[config.mk]
export PLATFORM = ihp-sg13g2
export DESIGN_NAME = hazard_ctrl_flat
export DESIGN_NICKNAME = d
export VERILOG_FILES = /design/src/rtl/hazard_if.sv /design/src/rtl/hazard_ctrl.sv /design/src/flat_wrapper.sv
export SDC_FILE = /design/constraint.sdc
export NUM_CORES = 1
export LEC_CHECK = 0
export CAP_MARGIN = 20
export CORE_AREA = 18 18 81 84
export CTS_BUF_LIST = sg13g2_buf_8
export CTS_CLUSTER_DIAMETER = 150
export CTS_CLUSTER_SIZE = 4
export DETAILED_ROUTE_END_ITERATION = 10
export DIE_AREA = 0 0 99 102
export DONT_BUFFER_PORTS = 1
export PLACE_DENSITY = 0.65
export SLEW_MARGIN = 20
export SYNTH_ARGS = -nofsm -noshare
export SYNTH_HDL_FRONTEND = slang
export SYNTH_SLANG_ARGS = --single-unit
[constraint.sdc]
create_clock -name clk -period 1.1 [get_ports clk]
set_clock_uncertainty 0.15 [all_clocks]
set_input_delay 0.11 -clock clk [delete_from_list [all_inputs] [get_ports clk]]
set_output_delay 0.11 -clock clk [all_outputs]
set_load 0.03 [all_outputs]
[src/rtl/hazard_if.sv]
// Hazard-unit bundle between the 5-stage datapath and hazard_ctrl.
// The master modport is the datapath side; the slave modport is the hazard unit.
interface hazard_if;
  logic [4:0] rs1_D, rs2_D, rs1_E, rs2_E, rd_E, rd_M, rd_W;
  logic       memread_E, regwrite_M, regwrite_W, mispredict_E, mem_busy;
  logic       start, stallF, stallD, stallE, stallM, flushD, flushE;
  logic [1:0] fwdA_E, fwdB_E;

  modport master (
    output rs1_D, rs2_D, rs1_E, rs2_E, rd_E, rd_M, rd_W,
    output memread_E, regwrite_M, regwrite_W, mispredict_E, mem_busy,
    input  start, stallF, stallD, stallE, stallM, flushD, flushE, fwdA_E, fwdB_E
  );

  modport slave (
    input  rs1_D, rs2_D, rs1_E, rs2_E, rd_E, rd_M, rd_W,
    input  memread_E, regwrite_M, regwrite_W, mispredict_E, mem_busy,
    output start, stallF, stallD, stallE, stallM, flushD, flushE, fwdA_E, fwdB_E
  );
endinterface

[src/rtl/hazard_ctrl.sv]
// Pipeline sequencer / hazard unit: boot hold, load-use stall, mispredict flush, dmem wait, EX forwarding.
// Optional HAZARD_PERF_CNT_EN adds stall_cnt / flush_cnt performance counters.
module hazard_ctrl #(
  parameter int unsigned BOOT_CYCLES = 4,
  parameter int unsigned CNT_W       = 32
) (
  input  logic           clk,
  input  logic           rst,
  hazard_if.slave        hz
`ifdef HAZARD_PERF_CNT_EN
  ,
  output logic [CNT_W-1:0] stall_cnt,
  output logic [CNT_W-1:0] flush_cnt
`endif
);

  localparam logic [1:0] BOOT  = 2'd0;
  localparam logic [1:0] RUN   = 2'd1;
  localparam logic [1:0] MWAIT = 2'd2;

  localparam logic [7:0] BOOT_LAST = 8'(BOOT_CYCLES - 1);

  logic [1:0] state_q, state_d;
  logic [7:0] boot_cnt_q, boot_cnt_d;
  logic       load_use;

  // ---------------------------------------------------------------------------
  // Next-state logic; the counter saturates once boot completes.
  // ---------------------------------------------------------------------------
  always_comb begin
    // NOTE: every always_comb output gets a default first so no path infers a latch.
    state_d    = state_q;
    boot_cnt_d = boot_cnt_q;
    case (state_q)
      BOOT: begin
        boot_cnt_d = boot_cnt_q + 8'd1;
        if (boot_cnt_q == BOOT_LAST) state_d = RUN;
      end
      RUN:     if (hz.mem_busy)  state_d = MWAIT;
      MWAIT:   if (!hz.mem_busy) state_d = RUN;
      default: state_d = BOOT;
    endcase
  end

  always_ff @(posedge clk or posedge rst) begin
    // NOTE: sequential state uses non-blocking assignments so all flops update together.
    if (rst) begin
      state_q    <= BOOT;
      boot_cnt_q <= 8'd0;
    end else begin
      state_q    <= state_d;
      boot_cnt_q <= boot_cnt_d;
    end
  end

  // ---------------------------------------------------------------------------
  // Control decode, highest priority first. x0 is never a load-use target.
  // ---------------------------------------------------------------------------
  assign load_use = hz.memread_E && (hz.rd_E != 5'd0) &&
                    ((hz.rd_E == hz.rs1_D) || (hz.rd_E == hz.rs2_D));

  always_comb begin
    hz.start  = 1'b0;
    hz.stallF = 1'b0;
    hz.stallD = 1'b0;
    hz.stallE = 1'b0;
    hz.stallM = 1'b0;
    hz.flushD = 1'b0;
    hz.flushE = 1'b0;
    if (state_q == BOOT) begin
      hz.start  = 1'b1;
      hz.stallF = 1'b1;
      hz.stallD = 1'b1;
      hz.stallE = 1'b1;
      hz.stallM = 1'b1;
    end else if (hz.mem_busy) begin
      // EX is frozen, so a pending mispredict persists until memory is ready.
      hz.stallF = 1'b1;
      hz.stallD = 1'b1;
      hz.stallE = 1'b1;
      hz.stallM = 1'b1;
    end else if (hz.mispredict_E) begin
      hz.flushD = 1'b1;
      hz.flushE = 1'b1;
    end else if (load_use) begin
      hz.stallF = 1'b1;
      hz.stallD = 1'b1;
      hz.flushE = 1'b1;
    end
  end

  // ---------------------------------------------------------------------------
  // Forwarding: MEM result is newer than WB, so it wins a double match.
  // Held at regfile select while reset is asserted.
  // ---------------------------------------------------------------------------
  function automatic logic [1:0] fwd_sel(input logic [4:0] rs);
    if (hz.regwrite_M && (hz.rd_M != 5'd0) && (hz.rd_M == rs))      fwd_sel = 2'b10;
    else if (hz.regwrite_W && (hz.rd_W != 5'd0) && (hz.rd_W == rs)) fwd_sel = 2'b01;
    else                                                            fwd_sel = 2'b00;
  endfunction

  always_comb begin
    hz.fwdA_E = 2'b00;
    hz.fwdB_E = 2'b00;
    if (!rst) begin
      hz.fwdA_E = fwd_sel(hz.rs1_E);
      hz.fwdB_E = fwd_sel(hz.rs2_E);
    end
  end

`ifdef HAZARD_PERF_CNT_EN
  logic [CNT_W-1:0] stall_cnt_q, stall_cnt_d;
  logic [CNT_W-1:0] flush_cnt_q, flush_cnt_d;

  always_comb begin
    stall_cnt_d = stall_cnt_q;
    flush_cnt_d = flush_cnt_q;
    if (state_q != BOOT) begin
      if (hz.stallF)               stall_cnt_d = stall_cnt_q + 1'b1;
      if (hz.flushD || hz.flushE)  flush_cnt_d = flush_cnt_q + 1'b1;
    end
  end

  always_ff @(posedge clk or posedge rst) begin
    if (rst) begin
      stall_cnt_q <= '0;
      flush_cnt_q <= '0;
    end else begin
      stall_cnt_q <= stall_cnt_d;
      flush_cnt_q <= flush_cnt_d;
    end
  end

  assign stall_cnt = stall_cnt_q;
  assign flush_cnt = flush_cnt_q;
`else
  wire [CNT_W-1:0] unused_cnt_w = '0;
`endif

endmodule

[src/flat_wrapper.sv]
// flat-port wrapper written by rule: the top's interface ports become plain ports
module hazard_ctrl_flat 
#(
  parameter int unsigned BOOT_CYCLES = 4,
  parameter int unsigned CNT_W       = 32
)
  (clk, rst, hz_rs1_D, hz_rs2_D, hz_rs1_E, hz_rs2_E, hz_rd_E, hz_rd_M, hz_rd_W, hz_memread_E, hz_regwrite_M, hz_regwrite_W, hz_mispredict_E, hz_mem_busy, hz_start, hz_stallF, hz_stallD, hz_stallE, hz_stallM, hz_flushD, hz_flushE, hz_fwdA_E, hz_fwdB_E);
  hazard_if hz_i ();
  input  logic clk;
  input  logic rst;
  input wire logic [$bits(hz_i.rs1_D)-1:0] hz_rs1_D;
  input wire logic [$bits(hz_i.rs2_D)-1:0] hz_rs2_D;
  input wire logic [$bits(hz_i.rs1_E)-1:0] hz_rs1_E;
  input wire logic [$bits(hz_i.rs2_E)-1:0] hz_rs2_E;
  input wire logic [$bits(hz_i.rd_E)-1:0] hz_rd_E;
  input wire logic [$bits(hz_i.rd_M)-1:0] hz_rd_M;
  input wire logic [$bits(hz_i.rd_W)-1:0] hz_rd_W;
  input wire logic [$bits(hz_i.memread_E)-1:0] hz_memread_E;
  input wire logic [$bits(hz_i.regwrite_M)-1:0] hz_regwrite_M;
  input wire logic [$bits(hz_i.regwrite_W)-1:0] hz_regwrite_W;
  input wire logic [$bits(hz_i.mispredict_E)-1:0] hz_mispredict_E;
  input wire logic [$bits(hz_i.mem_busy)-1:0] hz_mem_busy;
  output wire logic [$bits(hz_i.start)-1:0] hz_start;
  output wire logic [$bits(hz_i.stallF)-1:0] hz_stallF;
  output wire logic [$bits(hz_i.stallD)-1:0] hz_stallD;
  output wire logic [$bits(hz_i.stallE)-1:0] hz_stallE;
  output wire logic [$bits(hz_i.stallM)-1:0] hz_stallM;
  output wire logic [$bits(hz_i.flushD)-1:0] hz_flushD;
  output wire logic [$bits(hz_i.flushE)-1:0] hz_flushE;
  output wire logic [$bits(hz_i.fwdA_E)-1:0] hz_fwdA_E;
  output wire logic [$bits(hz_i.fwdB_E)-1:0] hz_fwdB_E;
  assign hz_i.rs1_D = hz_rs1_D;
  assign hz_i.rs2_D = hz_rs2_D;
  assign hz_i.rs1_E = hz_rs1_E;
  assign hz_i.rs2_E = hz_rs2_E;
  assign hz_i.rd_E = hz_rd_E;
  assign hz_i.rd_M = hz_rd_M;
  assign hz_i.rd_W = hz_rd_W;
  assign hz_i.memread_E = hz_memread_E;
  assign hz_i.regwrite_M = hz_regwrite_M;
  assign hz_i.regwrite_W = hz_regwrite_W;
  assign hz_i.mispredict_E = hz_mispredict_E;
  assign hz_i.mem_busy = hz_mem_busy;
  assign hz_start = hz_i.start;
  assign hz_stallF = hz_i.stallF;
  assign hz_stallD = hz_i.stallD;
  assign hz_stallE = hz_i.stallE;
  assign hz_stallM = hz_i.stallM;
  assign hz_flushD = hz_i.flushD;
  assign hz_flushE = hz_i.flushE;
  assign hz_fwdA_E = hz_i.fwdA_E;
  assign hz_fwdB_E = hz_i.fwdB_E;
  hazard_ctrl #(.BOOT_CYCLES(BOOT_CYCLES), .CNT_W(CNT_W)) u_core (.clk(clk), .rst(rst), .hz(hz_i));
endmodule
# Word level (Yosys, flattened, before mapping)
# Cells that the tools add are included.
[word_totals]
ff_bits = 10
latch_bits = 0
ramBits = 0
rom_bits = 0
inputBits = 42
output_inout_bits = 11
word_cells = 52
mem_count = 0
[classes]
addsub = 1
multipliers = 0
div_mod_pow = 0
order_cmp = 0
n_eq_ne = 12
shifts = 0
mux = 23
bitwise = 0
reduce_logical = 14
[op_table]
columns = ["op", "count"]
rows = [
  ["equality test 5 bit", 6],
  ["two-way mux 1 bit", 15],
  ["nonzero test 5 bit", 3],
  ["two-way mux 2 bit", 7],
  ["adder 8 x 1 -> 8 bit (second input constant)", 1],
  ["equality test 8 x 2 -> 1 bit (second input constant)", 1],
  ["logical AND 1 bit", 8],
  ["one-hot mux 2 bit (3 select lines)", 1],
  ["!= test 2 bit (second input constant)", 2],
  ["AND reduction 3 bit", 1],
  ["equality test 2 x 1 -> 1 bit (second input constant)", 1],
  ["equality test 2 bit (second input constant)", 1],
  ["logical NOT 2 bit", 1],
  ["!= test 2 x 1 -> 1 bit (second input constant)", 1],
  ["logical OR 1 bit", 1],
]

# Depth between registers and ports, before layout
# Gate-level depths: netlist (run 1).
[logic_depth]
word_depth = 7
ltp_mapped = 5
depth_no_buf = 4

# Least setup slack after synthesis (run 1)
# Ideal clock, no wire load.
[synth_timing]
path_type = "reg-to-output"
start = "register u_core.state_q[0]"
end = "output port hz_stallF"
arrival_time_ns = 1.037
required_ns = 0.840
slack_ns = -0.197
path_stages_with_launch = 5
path_buffers = 1
path_cell_list = "dfrbpq_1 -> nor2_1 -> nor2_1 -> o21ai_1 -> buf_1"
[synth_between]
elab_chain_cells = 2
[synth_rtl]
columns = ["item", "line", "text"]
rows = [
  ["start: declaration", "hazard_ctrl.sv:23", "logic [1:0] state_q, state_d;"],
  ["start signal: assignment", "hazard_ctrl.sv:51", "state_q <= state_d;"],
  ["logical NOT 2 bit", "hazard_ctrl.sv:70", "if (state_q == BOOT) begin"],
  ["two-way mux 1 bit", "-", ""],
  ["end: declaration", "flat_wrapper.sv:24", "output wire logic [$bits(hz_i.stallF)-1:0] hz_stallF;"],
]
# No other way between the ends.

# Worst setup path after layout (run 1)
[layout_timing]
start = "register u_core.state_q[1]"
end = "output port hz_flushE"
[layout_between]
elab_chain_cells = 2
[layout_rtl]
columns = ["item", "line", "text"]
rows = [
  ["logical NOT 2 bit", "hazard_ctrl.sv:70", ""],
  ["two-way mux 1 bit", "hazard_ctrl.sv:70", ""],
  ["end: declaration", "flat_wrapper.sv:29", "output wire logic [$bits(hz_i.flushE)-1:0] hz_flushE;"],
]
# No other way between the ends.

==> reports/metrics.csv, run 1 <==
stage;metric;value;unit
status;status;finished clean;
grt;gr ovfl total;0;
timing;Slew @ Worst Pin;0.225;ns
grt;Metal4 Usage GRT;0;%
route;Wirelength per Cell;31.0;um
final_layout;Multi-input gate area;1030;um^2
timing;fin. max-slew vios;0;
final_layout;Area Growth Syn to Fin;12.0;%
synthesis;Netlist cell types;23;
route;DR vias/cell;6.35;
grt;global routing's busiest layer;Metal2;
timing;final setup violating endpoints;0;
grt;largest net degree at the start of global routing;7;
placement;post-DP HPWL;3030;um
clock_network;Root Buffer;buf_8;
worst_setup_path;Critical Path Start Type;flip-flop;
route;DRT Wirelength;3510;um
clock_network;worst skew pair latency;0.12;ns
synthesis;ranking of synthesized cells by area;dfrbpq_1 32%, xor2_1 22%, xnor2_1 15%;
placement;routability congestion estimate;0.627;
synthesis;post-synth top area cell;dfrbpq_1;
grt;initial antenna violation count;0;
floorplan;core area;4010;um^2
synthesis;Syn Area/Cell;15.3;um^2
synthesis;post-synthesis register bit count;10;
power;leakage power;150;nW
worst_setup_path;CP top delay family;flip-flops;
worst_setup_path;CP Capture Type;output port;
route;DRT antenna net count;0;
synthesis;Synth top area share;31.7;%
clock_network;H-Tree Depth;1;
route;DR DRC count;0;
route;Initial DRC Count;72;
worst_setup_path;crit-path max FO;6;
final_layout;footprint of the flip-flops and latches;494;um^2
clock_network;clock sinks;10;
floorplan;die footprint;10100;um^2
min_path;type of the worst min-delay path;reg2reg;
worst_setup_path;WP buf/inv;1;
flow_run;Max-Cap Viols;0;
timing;Hold Violations, Final;0;
worst_setup_path;Worst path slowest cell;dfrbpq_2;
route;via count;717;
floorplan;I/O Pins;53;
timing;RSZ-0062 raised after global routing;yes;
floorplan;Cell Rows;17;
timing;max-fanout violation count;0;
clock_network;CTS tree;built;
floorplan;Die W;99;um
synthesis;YS warnings;1;
worst_setup_path;critical path's largest stage delay;0.22;ns
timing;fin crit period;1.05;ns
final_layout;Inserted Diodes;0;
route;drt first pass iters;2;
synthesis;ys flop type;dfrbpq_1;
floorplan;Tapcell Cnt;0;
power;pwr/cell area;949;nW/um^2
grt;GR Util Metal3;6.58;%
final_layout;fillers;255;
power;maximum vdd drop;3.85;mV
synthesis;Post-Synthesis Net Count;143;
grt;number of global-route vias before repair;734;
timing;setup TNS;0;ns
clock_network;Clock Tree Buf Depth;2;
timing;hold slack;0.135;ns
clock_network;Clock Pin Slew Worst Setup and Hold Paths;0.02;ns
floorplan;die height;102;um
timing;fmax;956;MHz
grt;Metal2 usage;13.4;%
placement;worst slack, placed;0.0443;ns
worst_setup_path;critical path required time;0.84;ns
clock_network;TritonCTS Buffers;3;
worst_setup_path;crit path kind;reg2out;
timing;Setup WS post-layout;0.0541;ns
synthesis;Mapped Area;1550;um^2
worst_setup_path;cells along the critical path;nor2_2, or3_1, o21ai_1, buf_2;
floorplan;initial cell density of the core;38.6;%
grt;first-pass GRT wire length;5160;um
placement;IO buf count;0;
timing;Worst slew margin;91.0;%
final_layout;share of layout cells above drive strength 1;14.2;%
synthesis;Seq/Total Area, Yosys;31.7;%
timing;final period utilization;95.1;%
final_layout;nets@finish;157;
synthesis;Synth Instances;101;
worst_setup_path;WP data arrival;0.79;ns
grt;GRT Overall Usage;4.81;%
-- placed cells by master (no fill, tap or decap), drive strengths merged --
cell type,instances
a221oi,1
a22oi,1
and2,2
buf,13
dfrbpq,10
dlygate4sd3,1
inv,4
nand2,6
nand2b,1
nand3,6
nand4,1
nor2,5
nor2b,1
nor3,8
nor4,4
o21ai,5
or2,1
or3,1
or4,3
xnor2,16
xor2,23
-- stage by stage --
step                power, mW  instances  area, um^2  util [%]
floorplan                1.21        101        1550         -
global placement         1.31        107        1620      40.5
detailed placement       1.33        107        1620      40.5
CTS                      1.63        111        1710      42.7
global route             1.74        113        1730      43.2
finish                   1.64        113        1730      43.2
-- cell usage after synthesis, drive strengths merged, types with 2 or more instances --
master / count
nand2: 6
dfrbpq: 10
nor2: 5
and2: 2
nor4: 4
nor3: 8
inv: 4
xnor2: 16
xor2: 23
nand3: 6
o21ai: 5
or4: 3
buf: 2
-- registers in the layout, indices dropped and copies added, names as in the netlist --
| signal | flops |
|---|---|
| u_core.boot_cnt_q | 8 |
| u_core.state_q | 2 |
-- repair_timing --
item                                    4_1_cts  5_1_grt
hold buffers                                  1        0
pin swaps                                     0        2
setup buffers                                 0        2
endpoints found under the hold margin         2        0
resized for setup                             2        1
endpoints found under the setup margin        1        4
-- worst reg2reg max path, delay by kind of cell, from the launching register on --
family	cells	stage delay, ns
simple gates	3	0.45
flops	1	0.21
xor+xnor	1	0.11
-- cells by family (layout without fill, tap and decap cells) --
logic type	Yosys count	after routing	share of synthesized area [%]
AO/OA/AOI/OAI	7	7	4.58
XOR/XNOR	39	39	36.6
buffers and inverters	6	18	2.35
flip-flops	10	10	31.7
AND/OR/NAND/NOR	39	39	24.8
-- where the power goes --
group | total, mW | switching (mW) | internal [mW]
logic | 0.503 | 0.259 | 0.244
clock network | 0.288 | 0.0872 | 0.200
registers | 0.853 | 0.122 | 0.731
-- worst paths after layout --
check / endpoint / start / slack (ns) / cells after the start
worst max-delay path: hz_flushE / u_core.state_q[1]$_DFFE_PP0P_ / 0.05 / 4
worst min-delay path: u_core.boot_cnt_q[7]$_DFFE_PP0P_ / u_core.boot_cnt_q[7]$_DFFE_PP0P_ / 0.14 / 1
worst max register to register: u_core.boot_cnt_q[7]$_DFFE_PP0P_ / u_core.boot_cnt_q[0]$_DFFE_PP0P_ / 0.06 / 4
worst min register to register: u_core.boot_cnt_q[7]$_DFFE_PP0P_ / u_core.boot_cnt_q[7]$_DFFE_PP0P_ / 0.14 / 1
max in group asynchronous: u_core.boot_cnt_q[4]$_DFFE_PP0P_ / rst / 0.38 / 3
min in group asynchronous: u_core.state_q[0]$_DFFE_PP0P_ / rst / 0.17 / 2
-- area by class of cell --
| type | instances | share of cell area, % |
|---|---|---|
| flip-flops and latches | 10 | 28.5 |
| multi-input cells | 85 | 59.3 |
| inverters | 4 | 1.26 |
| clock buffers | 3 | 4.09 |
| repair buffers | 11 | 6.81 |
-- routing by layer --
layer   vias up  wire length (um)
Metal1      375                 -
Metal2      326              2160
Metal3       16              1280
Metal4        0                62
Metal5        -                 0
Power figures use the tool's default switching activity.
==> run 2: changes to the inputs <==
Settings changed: CTS_BUF_LIST sg13g2_buf_8 to sg13g2_buf_4.
==> reports/metrics.csv, run 2 (synthesis gave the netlist of run 1 again) <==
stage;metric;value;unit
worst_setup_path;WP data arrival;0.81;ns
floorplan;Cell Rows;17;
min_path;type of the worst min-delay path;in2async;
grt;number of global-route vias before repair;741;
grt;GRT Overall Usage;4.87;%
timing;fin crit period;1.07;ns
power;pwr/cell area;898;nW/um^2
clock_network;Clock Tree Buf Depth;2;
final_layout;nets@finish;160;
timing;Worst slew margin;91.6;%
timing;setup TNS;0;ns
route;via count;729;
route;max layer used;Metal4;
clock_network;worst skew pair latency;0.16;ns
placement;IO buf count;0;
floorplan;initial cell density of the core;38.6;%
route;Metal2 Routed Length;2210;um
timing;Hold Violations, Final;0;
grt;largest net degree at the start of global routing;7;
grt;initial antenna violation count;0;
timing;Slew @ Worst Pin;0.212;ns
clock_network;Root Buffer;buf_4;
final_layout;Area Growth Syn to Fin;12.2;%
floorplan;core area;4010;um^2
power;maximum vdd drop;3.85;mV
final_layout;commonest non-fill, non-tap cell in the layout;xor2_1;
worst_setup_path;crit-path max FO;5;
final_layout;Biggest register;u_core.boot_cnt_q;
floorplan;Tapcell Cnt;0;
route;DR vias/cell;6.28;
worst_setup_path;Critical Path Start Type;flip-flop;
timing;max-fanout violation count;0;
worst_setup_path;worst r2r src;u_core.boot_cnt_q[2]$_DFFE_PP0P_;
clock_network;TritonCTS Buffers;3;
floorplan;Die W;99;um
clock_network;clock sinks;10;
worst_setup_path;critical path required time;0.84;ns
route;DRT Wirelength;3560;um
floorplan;die height;102;um
route;Metal4 wire len;43;um
route;Wirelength per Cell;30.7;um
floorplan;I/O Pins;53;
worst_setup_path;CP Capture Type;output port;
timing;final period utilization;97.1;%
placement;routability congestion estimate;0.627;
final_layout;Inserted Diodes;0;
timing;fin. max-slew vios;0;
final_layout;Largest regs;u_core.boot_cnt_q (8), u_core.state_q (2);
power;PnR Total Power;1.56;mW
final_layout;commonest non-fill, non-tap cells in the layout;23 x xor2_1, 16 x xnor2_1, 8 x dfrbpq_1;
clock_network;Clock Pin Slew Worst Setup and Hold Paths;0.04;ns
timing;final setup violating endpoints;0;
clock_network;CTS tree;built;
placement;post-DP HPWL;3030;um
final_layout;Final Util;43.3;%
route;DRT antenna net count;0;
route;drt first pass iters;4;
final_layout;share of layout cells above drive strength 1;15.5;%
route;DR DRC count;0;
route;DR WL Metal3;1300;um
route;Initial DRC Count;84;
final_layout;Finished Cell Area;1730;um^2
grt;first-pass GRT wire length;5230;um
status;status;finished clean;
final_layout;max reg flops;8;
timing;RSZ-0062 raised after global routing;yes;
clock_network;H-Tree Depth;1;
power;leakage power;150;nW
flow_run;Max-Cap Viols;0;
worst_setup_path;crit path kind;reg2out;
placement;Post-DP Area;1620;um^2
timing;fmax;936;MHz
grt;gr ovfl total;0;
worst_setup_path;origin of the worst setup path;u_core.state_q[0]$_DFFE_PP0P_;
floorplan;die footprint;10100;um^2
==> run 2: cell types whose count changed in the layout (fill, tap and decap cells not counted), sizes merged <==
cell  before  now
buf       13   16
==> run 2: layer usage <==
layer | GRT usage [%] | vias up
Metal5 | 0 | -
Metal3 | 6.54 | 16
Metal2 | 13.7 | 334
Metal4 | 0 | 0
Metal1 | - | 379
==> run 2: path summary, 6_finish.rpt <==
| path | cells after the start | slack [ns] | endpoint |
|---|---|---|---|
| min reg2reg | 1 | 0.14 | u_core.boot_cnt_q[7]$_DFFE_PP0P_ |
| max in group asynchronous | 3 | 0.43 | u_core.boot_cnt_q[7]$_DFFE_PP0P_ |
| min | 2 | 0.13 | u_core.state_q[0]$_DFFE_PP0P_ |
| max | 4 | 0.03 | hz_flushE |
| max reg2reg | 4 | 0.04 | u_core.boot_cnt_q[7]$_DFFE_PP0P_ |
| min in group clk | 1 | 0.14 | u_core.boot_cnt_q[7]$_DFFE_PP0P_ |
==> run 2: worst max-delay path: stages (launching register included) <==
cell and delay (ns):
dfrbpq_2 0.20, nor2_2 0.06, or3_1 0.15, o21ai_1 0.10, buf_2 0.14
==> run 2: stage by stage <==
step                      hold slack (ns)  setup WS (ns)  instances
final                               0.130         0.0318        116
after floorplan                    0.0559        -0.0624        101
after global routing                0.150        -0.0409        116
after CTS                           0.141         0.0315        115
after global placement             0.0673         0.0755        107
after detailed placement           0.0708         0.0443        107
==> run 2: final cells by class <==
cell class	count	area, um^2
clock buffer	3	43.5
fill	253	2280
inverter	4	21.8
multi-input combinational	85	1030
sequential	10	494
timing repair buffer	14	142
==> run 2: power by group <==
part,total [mW],switching (mW),internal (mW)
combinational,0.558,0.295,0.263
sequential,0.828,0.0989,0.729
clock,0.173,0.0730,0.0999
total,1.56,0.466,1.09
==> run 2: repair_timing <==
item | 4_1_cts | 5_1_grt
setup buffers | 4 | 1
endpoints found under the setup margin | 2 | 6
pin swaps | 0 | 3
endpoints found under the hold margin | 2 | 0
hold buffers | 1 | 0
gates resized for setup | 3 | 1
==> run 3: changes to the inputs <==
==> constraint.sdc (replaced) <==
create_clock -name clk -period 1.1 [get_ports clk]
set_clock_uncertainty 0.15 [all_clocks]
set_input_delay 0.165 -clock clk [delete_from_list [all_inputs] [get_ports clk]]
set_output_delay 0.165 -clock clk [all_outputs]
set_load 0.03 [all_outputs]
==> reports/metrics.csv, run 3 (synthesis gave the netlist of run 1 again) <==
stage;metric;value;unit
final_layout;nets@finish;161;
status;failing checks;setup timing;
route;Wirelength per Cell;28.7;um
final_layout;commonest non-fill, non-tap cells in the layout;23 x xor2_1, 16 x xnor2_1, 8 x dfrbpq_1;
route;DRT Wirelength;3360;um
floorplan;die footprint;10100;um^2
clock_network;clock sinks;10;
min_path;type of the worst min-delay path;reg2reg;
flow_run;Max-Cap Viols;0;
route;DR vias/cell;5.93;
final_layout;Final Util;45.6;%
route;drt first pass iters;4;
clock_network;worst skew pair latency;0.16;ns
grt;GRT Overall Usage;4.72;%
grt;first-pass GRT wire length;5050;um
route;Metal4 wire len;69;um
worst_setup_path;WP data arrival;0.82;ns
final_layout;Largest regs;u_core.boot_cnt_q (8), u_core.state_q (2);
power;maximum vdd drop;5.33;mV
final_layout;commonest non-fill, non-tap cell in the layout;xor2_1;
timing;fin crit period;1.14;ns
worst_setup_path;Worst path slowest cell;or4_1;
final_layout;fillers;251;
floorplan;die height;102;um
timing;RSZ-0062 raised after global routing;yes;
power;PnR Total Power;1.58;mW
clock_network;TritonCTS Buffers;3;
clock_network;CTS tree;built;
timing;hold slack;0.144;ns
clock_network;H-Tree Depth;1;
final_layout;Inserted Diodes;0;
floorplan;initial cell density of the core;38.6;%
route;DRT antenna net count;0;
grt;number of global-route vias before repair;712;
timing;fin. max-slew vios;0;
timing;final period utilization;104;%
status;status;finished, violations left;
clock_network;Clock Pin Slew Worst Setup and Hold Paths;0.04;ns
floorplan;Die W;99;um
floorplan;core area;4010;um^2
worst_setup_path;critical path's largest stage delay;0.19;ns
final_layout;max reg flops;8;
worst_setup_path;crit path kind;in2out;
placement;IO buf count;0;
grt;initial antenna violation count;0;
timing;Worst slew margin;91.2;%
worst_setup_path;cells along the critical path;or4_1, o21ai_1, nor4_2, nor3_2, buf_8;
route;Metal2 Routed Length;1980;um
power;pwr/cell area;865;nW/um^2
timing;Hold Violations, Final;0;
timing;max-fanout violation count;0;
final_layout;share of layout cells above drive strength 1;22.2;%
placement;routability congestion estimate;0.629;
timing;fmax;878;MHz
floorplan;I/O Pins;53;
grt;largest net degree at the start of global routing;8;
route;DR DRC count;0;
route;DR WL Metal3;1310;um
power;leakage power;145;nW
final_layout;Finished Cell Area;1830;um^2
timing;final setup violating endpoints;3;
worst_setup_path;crit-path max FO;3;
worst_setup_path;Critical Path Start Type;primary input;
floorplan;Tapcell Cnt;0;
final_layout;Area Growth Syn to Fin;18.3;%
route;via count;694;
route;Initial DRC Count;64;
grt;gr ovfl total;0;
timing;Setup WS post-layout;-0.0395;ns
worst_setup_path;WP buf/inv;1;
worst_setup_path;critical path required time;0.78;ns
placement;post-DP HPWL;2910;um
worst_setup_path;CP Capture Type;output port;
placement;worst slack, placed;-0.0635;ns
timing;Slew @ Worst Pin;0.221;ns
clock_network;Root Buffer;buf_4;
clock_network;Clock Tree Buf Depth;2;
floorplan;Cell Rows;17;
placement;Post-DP Area;1690;um^2
final_layout;Biggest register;u_core.boot_cnt_q;
worst_setup_path;CP top delay family;simple AND/OR/NAND/NOR gates;
==> run 3: area by class of cell <==
class / instances / area (um^2) / area share [%]
repair buffers: 15 / 189 / 10.3
multi-input cells: 85 / 1080 / 59.1
flip-flops and latches: 10 / 494 / 27.0
clock buffers: 3 / 43.5 / 2.38
inverters: 4 / 21.8 / 1.19
==> run 3: worst reg2reg max path, delay by kind of cell (launching register included) <==
family | cells | stage delay, ns
xor gates and xnor gates | 1 | 0.12
and+or+nand+nor | 3 | 0.44
DFF | 1 | 0.22
==> run 3: what timing repair did <==
action	in CTS	in global routing
pin swaps	2	10
hold buffers	1	0
setup buffers	1	3
hold endpoints to repair	2	0
setup endpoints to repair	10	11
gates resized for setup	6	5
==> run 3: per-layer routing <==
metal	global-route usage, %	share of wire (%)	vias up
Metal3	6.73	39	12
Metal5	0	0	-
Metal4	0	2.1	0
Metal1	-	-	380
Metal2	12.8	59	302
==> run 3: final timing paths <==
check	startpoint	to	slack [ns]	cells after the start
setup / recovery	hz_rd_M[3]	hz_fwdA_E[0]	-0.04	5
hold / removal	u_core.boot_cnt_q[7]$_DFFE_PP0P_	u_core.boot_cnt_q[7]$_DFFE_PP0P_	0.14	1
max in group asynchronous	rst	u_core.boot_cnt_q[4]$_DFFE_PP0P_	0.39	3
min in group asynchronous	rst	u_core.state_q[1]$_DFFE_PP0P_	0.18	2
hold reg to reg	u_core.boot_cnt_q[7]$_DFFE_PP0P_	u_core.boot_cnt_q[7]$_DFFE_PP0P_	0.14	1
setup reg to reg	u_core.boot_cnt_q[2]$_DFFE_PP0P_	u_core.boot_cnt_q[7]$_DFFE_PP0P_	0.05	4
==> run 3: metrics by stage <==
step	cells	TNS [ns]
2_1_floorplan	101	-0.172
3_3_place_gp	109	-0.108
3_5_place_dp	109	-0.144
4_1_cts	114	-0.125
5_1_grt	117	-0.281
6_report	117	-0.0602
==> run 3: report_power, final <==
| group | total (mW) | switching (mW) | internal, mW |
|---|---|---|---|
| Sequential | 0.827 | 0.0984 | 0.729 |
| Combinational | 0.585 | 0.304 | 0.282 |
| Clock | 0.169 | 0.0689 | 0.0997 |
| Total | 1.58 | 0.471 | 1.11 |
